$ cat config.mk
export PLATFORM = asap7
export DESIGN_NAME = shift_seq_ctrl_flat
export DESIGN_NICKNAME = d
export VERILOG_FILES = /design/src/rtl/shift_seq_ctrl_pkg.sv /design/src/rtl/shift_seq_ctrl_if.sv /design/src/rtl/shift_seq_ctrl_rr_arb2.sv /design/src/rtl/shift_seq_ctrl.sv /design/src/flat_wrapper.sv
export SDC_FILE = /design/constraint.sdc
export NUM_CORES = 1
export LEC_CHECK = 0
export BUFFER_PORTS_ARGS = -buffer_cell BUFx2_ASAP7_75t_R
export CAP_MARGIN = 20
export CORE_MARGIN = 1
export CORE_UTILIZATION = 30
export CORNER = TC
export CTS_BUF_LIST = BUFx4_ASAP7_75t_R BUFx8_ASAP7_75t_R
export CTS_CLUSTER_SIZE = 8
export DETAILED_ROUTE_END_ITERATION = 8
export PLACE_DENSITY = 0.65
export SLEW_MARGIN = 30
export SYNTH_ARGS = -nofsm -noshare
export SYNTH_HDL_FRONTEND = slang
export SYNTH_SLANG_ARGS = --single-unit
$ cat constraint.sdc
# times in ps, capacitances in fF
create_clock -name clk -period 270 [get_ports clk]
set_clock_uncertainty 10 [all_clocks]
set_input_delay 0 -clock clk [delete_from_list [all_inputs] [get_ports clk]]
set_output_delay 0 -clock clk [all_outputs]
set_load 1 [all_outputs]
$ cat src/rtl/shift_seq_ctrl_pkg.sv
// Shared types for the shift-register sequencer.
// Optional pause input is enabled by defining SHIFT_SEQ_CTRL_PAUSE_EN.
package shift_seq_pkg;

    localparam int NUM_REQ = 2;

    typedef enum logic [1:0] {
        ST_IDLE,
        ST_LOAD,
        ST_SHIFT,
        ST_DONE
    } state_t;

endpackage

$ cat src/rtl/shift_seq_ctrl_if.sv
// Requester/shift-register side signals of shift_seq_ctrl.
// SHIFT_SEQ_CTRL_PAUSE_EN adds the pause input.
interface shift_seq_ctrl_if #(
    parameter int WIDTH = 8
);
    import shift_seq_pkg::*;

    logic [NUM_REQ-1:0] req;
    logic [WIDTH-1:0]   req_data0;
    logic [WIDTH-1:0]   req_data1;
    logic               abort;
`ifdef SHIFT_SEQ_CTRL_PAUSE_EN
    logic               pause;
`endif
    logic [NUM_REQ-1:0] gnt;
    logic               load_en;
    logic [WIDTH-1:0]   load_data;
    logic               shift_en;
    logic               busy;
    logic               done;
    logic               done_id;
    logic               aborted;

`ifdef SHIFT_SEQ_CTRL_PAUSE_EN
    modport master (
        output req, req_data0, req_data1, abort, pause,
        input  gnt, load_en, load_data, shift_en, busy, done, done_id, aborted
    );
    modport slave (
        input  req, req_data0, req_data1, abort, pause,
        output gnt, load_en, load_data, shift_en, busy, done, done_id, aborted
    );
`else
    modport master (
        output req, req_data0, req_data1, abort,
        input  gnt, load_en, load_data, shift_en, busy, done, done_id, aborted
    );
    modport slave (
        input  req, req_data0, req_data1, abort,
        output gnt, load_en, load_data, shift_en, busy, done, done_id, aborted
    );
`endif

endinterface

$ cat src/rtl/shift_seq_ctrl_rr_arb2.sv
// Two-way round-robin arbiter; remembers which requester to prefer on a tie.
module rr_arb2
    import shift_seq_pkg::*;
(
    input  logic               clk,
    input  logic               rst,
    input  logic [NUM_REQ-1:0] req,
    input  logic               upd,
    output logic [NUM_REQ-1:0] winner,
    output logic               valid
);

    logic prefer1;

    always_comb begin
        winner = '0;
        case (req)
            2'b01:   winner = 2'b01;
            2'b10:   winner = 2'b10;
            2'b11:   winner = prefer1 ? 2'b10 : 2'b01;
            default: winner = '0;
        endcase
        valid = |req;
    end

    // After a grant to requester 0 prefer 1, and vice versa.
    always_ff @(posedge clk or posedge rst) begin
        if (rst) begin
            prefer1 <= 1'b0;
        end else if (upd && valid) begin
            prefer1 <= winner[0];
        end
    end

endmodule

$ cat src/rtl/shift_seq_ctrl.sv
// Arbitrates two requesters, then issues one load and WIDTH shift strobes per frame.
// Defining SHIFT_SEQ_CTRL_PAUSE_EN enables the pause input (stalls shifting).
module shift_seq_ctrl
    import shift_seq_pkg::*;
#(
    parameter int WIDTH = 8
) (
    input  logic            clk,
    input  logic            rst,
    shift_seq_ctrl_if.slave bus
);

    localparam int CNT_W = $clog2(WIDTH + 1);

    state_t             state;
    state_t             state_nxt;
    logic [CNT_W-1:0]   cnt;
    logic               owner;
    logic               aborted_q;
    logic [NUM_REQ-1:0] gnt_q;
    logic [WIDTH-1:0]   load_data_q;
    logic [NUM_REQ-1:0] arb_winner;
    logic               arb_valid;
    logic               grant;
    logic               pause_i;
    logic               shift_en;
    logic               load_en;
    logic               done;

`ifdef SHIFT_SEQ_CTRL_PAUSE_EN
    assign pause_i = bus.pause;
`else
    assign pause_i = 1'b0;
`endif

    // Pointer moves at the grant edge; it is only consulted in IDLE, so this
    // is indistinguishable from flipping it on leaving LOAD.
    assign grant = (state == ST_IDLE) && arb_valid;

    rr_arb2 u_arb (
        .clk    (clk),
        .rst    (rst),
        .req    (bus.req),
        .upd    (grant),
        .winner (arb_winner),
        .valid  (arb_valid)
    );

    always_ff @(posedge clk or posedge rst) begin
        if (rst) begin
            state <= ST_IDLE;
        end else begin
            state <= state_nxt;
        end
    end

    always_comb begin
        state_nxt = state;
        shift_en  = 1'b0;
        load_en   = 1'b0;
        done      = 1'b0;
        case (state)
            ST_IDLE: begin
                if (arb_valid) state_nxt = ST_LOAD;
            end
            ST_LOAD: begin
                load_en   = 1'b1;
                state_nxt = bus.abort ? ST_DONE : ST_SHIFT;
            end
            ST_SHIFT: begin
                if (bus.abort) begin
                    state_nxt = ST_DONE;
                end else if (!pause_i) begin
                    shift_en = 1'b1;
                    if (cnt == CNT_W'(WIDTH - 1)) state_nxt = ST_DONE;
                end
            end
            ST_DONE: begin
                done      = 1'b1;
                state_nxt = ST_IDLE;
            end
            default: state_nxt = ST_IDLE;
        endcase
    end

    always_ff @(posedge clk or posedge rst) begin
        if (rst) begin
            gnt_q       <= '0;
            load_data_q <= '0;
            owner       <= 1'b0;
            aborted_q   <= 1'b0;
            cnt         <= '0;
        end else begin
            gnt_q <= grant ? arb_winner : '0;
            if (grant) begin
                load_data_q <= arb_winner[1] ? bus.req_data1 : bus.req_data0;
                owner       <= arb_winner[1];
                aborted_q   <= 1'b0;
            end
            if (state == ST_LOAD) begin
                cnt <= '0;
                if (bus.abort) aborted_q <= 1'b1;
            end
            if (state == ST_SHIFT) begin
                if (bus.abort) begin
                    aborted_q <= 1'b1;
                end else if (shift_en) begin
                    cnt <= cnt + CNT_W'(1);
                end
            end
        end
    end

    assign bus.gnt       = gnt_q;
    assign bus.load_en   = load_en;
    assign bus.load_data = load_data_q;
    assign bus.shift_en  = shift_en;
    assign bus.busy      = (state != ST_IDLE);
    assign bus.done      = done;
    assign bus.done_id   = done & owner;
    assign bus.aborted   = done & aborted_q;

endmodule
$ cat src/flat_wrapper.sv
// flat-port wrapper written by rule: the top's interface ports become plain ports
module shift_seq_ctrl_flat import shift_seq_pkg::*;
#(
    parameter int WIDTH = 8
)
  (clk, rst, bus_req, bus_req_data0, bus_req_data1, bus_abort, bus_gnt, bus_load_en, bus_load_data, bus_shift_en, bus_busy, bus_done, bus_done_id, bus_aborted);
  shift_seq_ctrl_if #(.WIDTH(WIDTH)) bus_i ();
  input  logic clk;
  input  logic rst;
  input wire logic [$bits(bus_i.req)-1:0] bus_req;
  input wire logic [$bits(bus_i.req_data0)-1:0] bus_req_data0;
  input wire logic [$bits(bus_i.req_data1)-1:0] bus_req_data1;
  input wire logic [$bits(bus_i.abort)-1:0] bus_abort;
  output wire logic [$bits(bus_i.gnt)-1:0] bus_gnt;
  output wire logic [$bits(bus_i.load_en)-1:0] bus_load_en;
  output wire logic [$bits(bus_i.load_data)-1:0] bus_load_data;
  output wire logic [$bits(bus_i.shift_en)-1:0] bus_shift_en;
  output wire logic [$bits(bus_i.busy)-1:0] bus_busy;
  output wire logic [$bits(bus_i.done)-1:0] bus_done;
  output wire logic [$bits(bus_i.done_id)-1:0] bus_done_id;
  output wire logic [$bits(bus_i.aborted)-1:0] bus_aborted;
  assign bus_i.req = bus_req;
  assign bus_i.req_data0 = bus_req_data0;
  assign bus_i.req_data1 = bus_req_data1;
  assign bus_i.abort = bus_abort;
  assign bus_gnt = bus_i.gnt;
  assign bus_load_en = bus_i.load_en;
  assign bus_load_data = bus_i.load_data;
  assign bus_shift_en = bus_i.shift_en;
  assign bus_busy = bus_i.busy;
  assign bus_done = bus_i.done;
  assign bus_done_id = bus_i.done_id;
  assign bus_aborted = bus_i.aborted;
  shift_seq_ctrl #(.WIDTH(WIDTH)) u_core (.clk(clk), .rst(rst), .bus(bus_i));
endmodule
# == Word-level counts from Yosys, hierarchy flattened ==
# Index checks and enable logic that the tools add are counted.
# word_totals
elab_cells,47
out_inout_bits,16
in_bits,21
register_bits,19
# op_classes
eq_ne,9
addsub,1
bitwise,2
n_reduce_logical,6
muxes,22
# op_table
op,n
two-way mux 4 bit,4
two-way mux 1 bit,10
two-way mux 2 bit,5
"== test 2 bit, second input constant",4
two-way mux 8 bit,1
one-hot mux 2 bit (4 select lines),1
one-hot mux 2 bit (3 select lines),1
"adder 4 x 1 -> 4 bit, second input constant",1
"== test 2 x 1 -> 1 bit, second input constant",2
"== test 4 x 3 -> 1 bit, second input constant",1
"!= test 3 x 2 -> 1 bit, second input constant",1
AND 1 bit,2
logical AND 1 bit,2
logical NOT 2 bit,1
"!= test 2 x 1 -> 1 bit, second input constant",1
AND reduction 2 bit,1
nonzero test 2 bit,1
OR reduction 2 bit,1

# == Logic depth before layout (Yosys ltp) ==
# Gate-level depths: netlist of the first run.
# logic_depth
word_depth,7
mapped_depth,6
ltp_nobuf,5

# == By module ==
# A second synthesis of the first run with hierarchy kept.
# hier_totals
cells_unflattened,121
area_unflattened_um2,15.878
# modules_own_cells
module,instances,area_per_inst_um2,cells_per_inst,seq_area_each_um2
shift_seq_ctrl,1,14.770,111,6.823
rr_arb2,1,1.108,10,0.379

# == Worst setup path after synthesis of the first run ==
# Ideal clock, no wire load.
# synth_path
path_kind,register to register
from,register u_core.state[1]
to,register u_core.load_data_q[7] (netlist: u_core.bus.load_data[7])
synth_period_minus_slack_ps,232.1
n_path_buf,2
setup_slack_ps,37.9
t_arrival_ps,193.6
required_time_ps,231.5
setup_time_ps,28.5
path_stages_with_launch,7
path_cell_list,DFFASRHQNx1 > BUFx6f > AND2x4 > OAI21x1 > BUFx6f > AOI21x1 > AOI22x1
# synth_via
elab_chain_cells,2
# synth_rtl
item,line_no,text
start: declaration,shift_seq_ctrl.sv:15,state_t state;
start signal: assignment,shift_seq_ctrl.sv:53,state <= state_nxt;
logical NOT 2 bit,shift_seq_ctrl.sv:38,assign grant = (state == ST_IDLE) && arb_valid;
logical AND 1 bit,shift_seq_ctrl.sv:38,
end signal: assignment,shift_seq_ctrl.sv:96,load_data_q <= arb_winner[1] ? bus.req_data1 : bus.req_data0;
end: declaration,shift_seq_ctrl.sv:21,logic [WIDTH-1:0] load_data_q;
# Every way passes these cells.
# A chain may end at the register's enable or synchronous reset.

# == Worst setup path after layout of the first run ==
# layout_path
from,register u_core.state[1]
to,register u_core.load_data_q[4] (netlist: u_core.bus.load_data[4])
# Same word-level chain as after synthesis.

==> results_dict.tcl, run 1 <==
set metrics [dict create \
    arrival_ps 288 \
    p_sw_share_pct 38.26 \
    netlist.area_leader.share_pct 48.24 \
    synthAdderAreaFrac_pct 0 \
    cts_buffers 3 \
    dp_slack_ps 33.15 \
    min_period_ps 259.7 \
    synth.ff_latch_count 19 \
    power_frac_seq_pct 35.7 \
    power.share.clock_pct 10.1 \
    clk-insertion-delay-late_ps 52 \
    synth_xor_area_share_pct 1.074 \
    post-route-period-util_pct 96.20 \
    drive_above_1_share_pct 51.85 \
    hpwl_microns 242.6 \
    num-nets-final 238 \
    cpPeakStageDelay_ps 82 \
    worst_setup_path_start_kind "flip-flop" \
    ir_worst_vdd_uv 4499 \
    grt_pass1_vias 1359 \
    crit_path_cell_trace "AND2x4 > OAI21x1 > BUFx3 > AOI21x1 > BUFx2 > AOI22x1 > BUFx2" \
    power_w 0.0004737 \
    crit_type "reg2reg" \
    power_density_nw_per_um2 19590 \
    wl_microns 335 \
    multiInputGateArea_sq_um 6.167 \
    fmax_ghz 3.850 \
    portBuffers 36 \
    die_y_microns 9.054 \
    cap_viol_max_count 0 \
    critPathCaptureType "flip-flop" \
    post-place-cells 204 \
    gpl.final_weighted_congestion 0.5227 \
    final_cell_mix "93 x BUFx2, 20 x INVx1, 19 x DFFASRHQNx1, 19 x TIEHIx1, 11 x NAND2x1" \
    cts_tree "built" \
    overflow 0 \
    seqCellArea_sq_um 7.203 \
    p_leak_nw 16.32 \
    syn_inst 101 \
    fin_cells 266 \
    slowest_stage "DFFASRHQNx1" \
    synth_top_area_cell "DFFASRHQNx1" \
    syn-cell-area_sq_um 14.93 \
    power_report.internal_total_w 0.0002924 \
    yosysWarnings 1 \
    wl_per_cell_microns 1.259 \
    worst_slack_ps 10.26 \
    tightest_slew_ps 159.8 \
    coreArea_sq_um 47.39 \
    cts_sinks 19 \
    n_fill_cell 266 \
    clkSlewWorstSetupHoldPaths_ps 23 \
    clockBufferDepth 2 \
    dieArea_sq_um 81.97 \
    vias 1331 \
    rsz0062_at_grt "no" \
    syn_to_final_growth_pct 61.91 \
    final_common_cell "BUFx2" \
    diodes 0 \
    synthSimpleGateAreaFrac_pct 17.29 \
    drc 0 \
    p_switching_w 0.0001812 \
    finalSetupViolations 0 \
    pin_count 37 \
    status "finished clean" \
    required_ps 299 \
    grtUsageTotal_pct 5.495 \
    clockRootBuffer "BUFx4" \
    synth.area.top_cells "DFFASRHQNx1 48%, AOI22x1 6.8%, NAND2x1 6.4%" \
    ys_seq_area_share_pct 48.24 \
    initial_utilization_pct 31.51 \
    syn_avg_cell_area_sq_um 0.1478 \
    combPwrFrac_pct 54.2 \
    ant_nets 0 \
    cpMostUsedCell "BUFx2" \
    critPathMaxFanout 8 \
    drt_first_pass_iters 3 \
    grt_pass1_wl_microns 573 \
    hold_viol 0 \
    post_synth_num_cell_types 24 \
    hp-class "in2async" \
    die_w_microns 9.054 \
    relSlewSlack_pct 50.05 \
    grt_max_degree 20 \
    routed_via_density 5.004 \
    fp-row-count 25 \
    synth_comb_area_leader "compound AO/OA/AOI/OAI gates" \
    drtIter0Drc 7 \
    maxSlewViolCount 0 \
    finalSetupTns_ps 0 \
    synth_compound_area_share_pct 22.95 \
    htree_levels 1 \
    final_util_pct 51.02 \
]
-- worst paths after layout --
path,startpoint,to,slack (ps),depth (start not counted)
min in group clk,bus_req_data1[6],u_core.bus.load_data[6],8,6
setup reg to reg,u_core.state[1],u_core.bus.load_data[4],10,7
hold / removal,rst,u_core.cnt[2],6,4
max in group asynchronous,rst,u_core.cnt[3],213,4
hold reg to reg,u_core.bus.load_data[6],u_core.bus.load_data[6],47,1
setup / recovery,u_core.state[1],u_core.bus.load_data[4],10,7
-- power groups by stage --
stage	sequential, W	combinational [W]	clock (W)
global placement	0.000171	0.000211	0
finish	0.000169	0.000257	0.0000477
detailed placement	0.000172	0.000215	0
floorplan	0.000159	0.000177	0
CTS	0.000170	0.000253	0.0000482
global route	0.000172	0.000271	0.0000507
-- state kept, by name, summed over array words and instances, names as in the netlist --
name	cells
u_core.bus.gnt	2
u_core.bus.load_data	8
u_core.aborted_q	1
u_core.u_arb.prefer1	1
u_core.state	2
u_core.cnt	4
u_core.owner	1
-- cell families after synthesis --
group,after synthesis
AO/OA/AOI/OAI,27
AND/OR/NAND/NOR,27
flip-flops,19
other,1
buffers and inverters,26
XOR/XNOR,1
-- worst max-delay path: cells and delay by family (launching register included) --
kind	cells	cell delay, ps
simple gates	1	34
buf+inv	3	79
compound gates	3	39
flops	1	82
-- cell usage after synthesis --
library cell  count
OAI21x1           4
AND2x4            1
OR4x1             2
DFFASRHQNx1      19
AOI22x1           7
OA21x2            2
INVx2             1
BUFx2             2
AO22x1            1
AOI21x1           8
NOR2x2            1
OR3x1             7
AND2x2            2
OAI22x1           1
NAND2x1          11
NOR2x1            1
AND3x1            1
TIEHIx1           1
AO222x2           2
AO21x1            2
INVx1            20
BUFx6f            3
NOR3x1            1
XOR2x2            1
-- per-layer routing --
layer  vias up  wire length (microns)  track usage, %
M1         541                      -               -
M2         721                    123           10.63
M3          56                    169           11.81
M4          13                     34           3.102
M5           0                      7           1.082
M6           0                      0               0
M7           -                      0               0
-- final cells by class --
cell class,count,share of cell area [%]
clock buffer,3,1.267
clock inverter,1,0.2413
inverter,21,3.860
multi-input combinational,55,25.51
sequential,19,29.79
tap,50,6.031
tie,19,3.438
timing repair buffer,98,29.86
-- per-stage QoR --
step                cell area, sq um  hold WS [ps]
detailed placement             19.57         19.19
CTS                            24.09         7.756
global route                   24.17         8.784
global placement               19.57         18.31
finish                         24.17         6.485
floorplan                      15.72        -5.380
-- timing repair --
item                                    CTS  global route
hold endpoints to repair                 36             0
resized for setup                         0             0
hold buffers                             57             0
setup buffers                             0             1
endpoints found under the setup margin    0             1
(Power assumes the default switching activity.)
==> inputs of run 2 (changes only) <==
- ABC_AREA: unset -> 1
- PLACE_DENSITY: 0.65 -> 0.52
==> run 2 against run 1 <==
Against the previous run: highest routed layer unchanged; sequential share of layout area down 2.5 points; critical endpoint is now u_core.bus.load_data[1]; clock power up 14%; sequential cell count unchanged; fmax up 4.9%; via count up 4.7%; utilization down 2.8 points; the flow now finishes with violations (hold timing); worst hold slack worse by 6.6 ps; routed wire length up 8.4%.
==> results_dict.tcl, run 2 <==
set metrics [dict create \
    status "complete, but fails checks" \
    violations "hold timing" \
    post-route-period-util_pct 91.74 \
    maxSlewViolCount 0 \
    grt_max_degree 20 \
    coreArea_sq_um 54.72 \
    tightest_slew_ps 168.4 \
    power_density_nw_per_um2 18800 \
    fmax_ghz 4.037 \
    p_leak_nw 18.25 \
    overflow 0 \
    synth.area.top_cells "DFFASRHQNx1 42%, OAI21x1 14%, NAND2x1 9.2%" \
    clk-insertion-delay-late_ps 52 \
    yosys.cell_count.top_type "INVx1" \
    crit_type "reg2reg" \
    drtIter0Drc 9 \
    drive_above_1_share_pct 50.00 \
    critPathMaxFanout 7 \
    cpPeakStageDelay_ps 75 \
    cts_buffers 3 \
    worst_setup_path_start_kind "flip-flop" \
    die_y_microns 9.566 \
    synthFlopType "DFFASRHQNx1" \
    ys_async_sr_fraction_pct 100.0 \
    ant_nets 0 \
    arrival_ps 274 \
    clockBufferDepth 2 \
    dieArea_sq_um 91.51 \
    finalSetupViolations 0 \
    crit_path_cell_trace "NAND2x2 > NOR2x2 > BUFx6f > OAI21x1 > BUFx2 > NAND2x2 > BUFx2" \
    finalSetupTns_ps 0 \
    postPlaceCellArea_sq_um 21.93 \
    relSlewSlack_pct 47.38 \
    wl_per_cell_microns 1.252 \
    whs_ps -0.1086 \
    htree_levels 1 \
    grt_pass1_wl_microns 604 \
    wl_m2_microns 133 \
    wl_m4_microns 25 \
    drc 0 \
    syn_avg_cell_area_sq_um 0.1396 \
    pin_count 37 \
    synth.ff_latch_count 19 \
    rsz0062_at_grt "no" \
    cts_tree "built" \
    slowest_stage "DFFASRHQNx1" \
    vias 1394 \
    min_period_ps 247.7 \
    syn-cell-area_sq_um 17.18 \
    hpwl_microns 271 \
    ys_seq_area_share_pct 41.94 \
    initial_utilization_pct 31.39 \
    post_synth_num_cell_types 19 \
    drt_first_pass_iters 2 \
    fp-row-count 27 \
    final_common_cell "BUFx2" \
    clockRootBuffer "BUFx4" \
    hold_viol 1 \
    grtUsageTotal_pct 5.208 \
    ir_worst_vdd_uv 3067 \
    m3_length_microns 184 \
    syn_inst 123 \
    yosysWarnings 1 \
    num-nets-final 258 \
    die_w_microns 9.566 \
    clkSlewWorstSetupHoldPaths_ps 23 \
    netlist.area_leader.share_pct 41.94 \
    required_ps 297 \
    wl_microns 363 \
    gpl.final_weighted_congestion 0.5134 \
    final_cell_mix "89 x BUFx2, 21 x INVx1, 20 x OAI21x1" \
    diodes 0 \
    critPathCaptureType "flip-flop" \
    cts_sinks 19 \
    yosys-top-cells-count "21 x INVx1, 20 x OAI21x1, 19 x DFFASRHQNx1" \
    synth_top_area_cell "DFFASRHQNx1" \
    grt_pass1_vias 1461 \
    final_area_sq_um 26.38 \
    largest_reg_flops 8 \
    cap_viol_max_count 0 \
    syn_to_final_growth_pct 53.57 \
    hp-class "in2reg" \
    cts-resized-gates 0 \
    portBuffers 36 \
    routed_via_density 4.807 \
]
run 2: final cells by class:
class	instances	area [sq um]
fillers	316	28.34
multi-input cells	72	7.961
flip-flops and latches	19	7.203
repair buffers	94	6.984
well taps	54	1.575
inverters	28	1.414
tie cells	19	0.8311
clock buffers	4	0.4082
run 2: critical path: cells and delay by family, from the launching register on:
family,cells,cell delay [ps]
and+or+nand+nor,3,59
AOI/OAI and AO/OA,1,13
DFF,1,75
buffers and inverters,3,73
run 2: what timing repair did:
action,CTS,global route
endpoints found under the hold margin,33,1
setup buffers,0,2
hold buffers,52,1
endpoints found under the setup margin,0,2
run 2: kinds of logic after synthesis:
logic type / Yosys count / synth area share (%)
xor gates and xnor gates: 3 / 2.801
AOI/OAI and AO/OA: 30 / 20.80
other: 1 / 0.2547
and+or+nand+nor: 39 / 22.75
buffers and inverters: 31 / 11.46
DFF: 19 / 41.94
run 2: worst paths after layout:
kind	start	to	slack (ps)	cells after the start
worst max register to register	u_core.state[0]	u_core.bus.load_data[1]	22	7
worst min register to register	u_core.owner	u_core.owner	47	1
worst min-delay path	bus_req[0]	u_core.owner	-0.1	4
worst max-delay path	u_core.state[0]	u_core.bus.load_data[1]	22	7
min in group asynchronous	rst	u_core.bus.load_data[0]	10	4
max in group asynchronous	rst	u_core.bus.gnt[0]	211	4
run 2: layer usage:
layer  GRT usage [%]  share of wire [%]
M4             1.608                6.9
M2             10.38                 37
M7                 0                  0
M3             11.02                 51
M6                 0                  0
M5             2.207                5.2
run 2: report_power, final:
part / leakage, nW / internal, W / switching [W]
clock: 0.477 / 0.0000267 / 0.0000276
combinational: 14.6 / 0.000138 / 0.000155
sequential: 3.16 / 0.000127 / 0.0000216
run 2: stage by stage:
step	utilization [%]	worst slack [ps]	std cells	hold slack, ps	total power [W]
after floorplan	-	49.72	141	-2.409	0.0003506
after global placement	40.07	39.44	231	16.28	0.0003978
after detailed placement	40.07	34.28	231	16.47	0.0004004
after CTS	47.75	4.264	287	0.5766	0.0004908
after global routing	48.20	17.48	290	4.226	0.0005169
final	48.20	22.29	290	-0.1086	0.0004959
==> inputs of run 3 (changes only) <==
- CORE_UTILIZATION: 30 -> 54
- PLACE_DENSITY: 0.52 -> 0.82
==> run 3 against run 2 <==
Against the previous run: the flow now finishes without violations; highest routed layer unchanged; cell count decreased by 6.2%; worst hold slack better by 0.68 ps; fmax is 5.7% lower; critical endpoint is now u_core.bus.load_data[0]; setup slack worse by 15 ps; total power is 3.5% lower; sequential cell count did not move; sequential power is 4% higher.
==> results_dict.tcl, run 3 (synthesis results as in run 2) <==
set metrics [dict create \
    finalSetupViolations 0 \
    p_switching_w 0.0002031 \
    hp-class "in2reg" \
    grt_pass1_vias 1561 \
    crit_path_cell_trace "NAND2x2 > NOR2x2 > INVx4 > NAND2x1 > NAND2x2 > BUFx2" \
    status "finished clean" \
    p_sw_share_pct 42.41 \
    drc 0 \
    hpwl_microns 244.5 \
    required_ps 295 \
    initial_utilization_pct 57.18 \
    pin_count 37 \
    gpl.final_weighted_congestion 0.5024 \
    worst_setup_path_start_kind "flip-flop" \
    fin_cells 272 \
    power_frac_seq_pct 32.5 \
    ir_worst_vdd_uv 12260 \
    largest_reg_flops 8 \
    cts-resized-gates 0 \
    rrSetupSlack_ps 7 \
    cts_buffers 3 \
    final_common_cell "BUFx2" \
    portBuffers 36 \
    cpMostUsedCell "NAND2x2" \
    drt_first_pass_iters 4 \
    grt_max_degree 20 \
    p_leak_nw 18.08 \
    power.share.clock_pct 10.8 \
    coreArea_sq_um 30.03 \
    critPathCaptureType "flip-flop" \
    clockBufferDepth 2 \
    critPathMaxFanout 8 \
    slowest_stage "DFFASRHQNx1" \
    n_fill_cell 125 \
    cap_viol_max_count 0 \
    diodes 0 \
    cts_tree "built" \
    wl_microns 403 \
    grtUsageTotal_pct 9.143 \
    clk-insertion-delay-late_ps 51 \
    whs_ps 0.5715 \
    dieArea_sq_um 58.35 \
    post-route-period-util_pct 97.32 \
    fmax_ghz 3.806 \
    crit_type "reg2reg" \
    finalSetupTns_ps 0 \
    wl_per_cell_microns 1.482 \
    htree_levels 1 \
    hold_viol 0 \
    fp-row-count 20 \
    die_y_microns 7.639 \
    routed_via_density 5.434 \
    final_cell_mix "88 x BUFx2, 21 x INVx1, 20 x OAI21x1" \
    combPwrFrac_pct 56.7 \
    worst-path-buf-inv 2 \
    drtIter0Drc 28 \
    drive_above_1_share_pct 49.14 \
    clockRootBuffer "BUFx4" \
    overflow 0 \
    num-nets-final 254 \
    final_util_pct 85.34 \
    cts_sinks 19 \
    postCtsSetupRepairBufs 0 \
    maxSlewViolCount 0 \
    rsz0062_at_grt "no" \
    min_period_ps 262.8 \
    post-place-cells 216 \
    grt_pass1_wl_microns 674 \
    power_report.internal_total_w 0.0002758 \
    ant_nets 0 \
    cpPeakStageDelay_ps 89 \
    syn_to_final_growth_pct 49.24 \
    power_density_nw_per_um2 18680 \
    clkSlewWorstSetupHoldPaths_ps 21 \
    vias 1478 \
    tightest_slew_ps 168.5 \
    arrival_ps 288 \
    cp_top_family "simple AND/OR/NAND/NOR gates" \
    die_w_microns 7.639 \
    relSlewSlack_pct 47.35 \
]
run 3: cell count changes in the layout (fill, tap and decap cells not counted), sizes merged:
cell | before | now
BUF | 98 | 94
run 3: stage by stage:
step | worst slack [ps] | instance area (sq um) | total power (W)
after floorplan | 49.72 | 17.96 | 0.0003506
after global placement | 36.11 | 21.43 | 0.0003911
after detailed placement | 28.85 | 21.43 | 0.0003957
after CTS | 11.22 | 25.63 | 0.0004734
after global routing | 0.2575 | 25.63 | 0.0004960
final | 7.245 | 25.63 | 0.0004788
run 3: tightest hold or removal path, cell delays in order:
cell and delay [ps]:
BUFx2 15, BUFx2 17, BUFx2 23, AO21x1 22
run 3: per-layer routing:
layer | global-route usage (%) | vias to the layer above | routed length [microns]
M1 | - | 567 | -
M2 | 17.35 | 779 | 124
M3 | 20.77 | 106 | 219
M4 | 2.827 | 26 | 40
M5 | 3.391 | 0 | 18
M6 | 0 | 0 | 0
M7 | 0 | - | 0
run 3: final timing paths:
kind / startpoint / endpoint / cells past startpoint
worst max-delay path: u_core.state[0] / u_core.bus.load_data[0] / 6
worst min-delay path: bus_abort / u_core.aborted_q / 4
worst max register to register: u_core.state[0] / u_core.bus.load_data[0] / 6
worst min register to register: u_core.owner / u_core.owner / 1
max in group asynchronous: rst / u_core.bus.load_data[1] / 4
min in group asynchronous: rst / u_core.cnt[3] / 4
run 3: area by class of cell:
type | instances | area (sq um) | area share, %
Tap cell | 40 | 1.166 | 4.551
Multi-Input combinational cell | 72 | 7.961 | 31.06
Sequential cell | 19 | 7.203 | 28.10
Timing Repair Buffer | 90 | 6.648 | 25.94
Clock buffer | 4 | 0.4082 | 1.593
Tie cell | 19 | 0.8311 | 3.242
Inverter | 28 | 1.414 | 5.518
run 3: power by group through the flow:
stage	Combinational (W)	Clock (W)	Sequential, W
after floorplan	0.000201	0	0.000150
after detailed placement	0.000238	0	0.000157
final	0.000272	0.0000517	0.000155
after global routing	0.000284	0.0000542	0.000158
after CTS	0.000266	0.0000519	0.000155
after global placement	0.000235	0	0.000156
run 3: timing repair:
action | 4_1_cts | 5_1_grt
setup endpoints to repair | 0 | 0
hold buffers | 52 | 0
endpoints found under the hold margin | 33 | 0
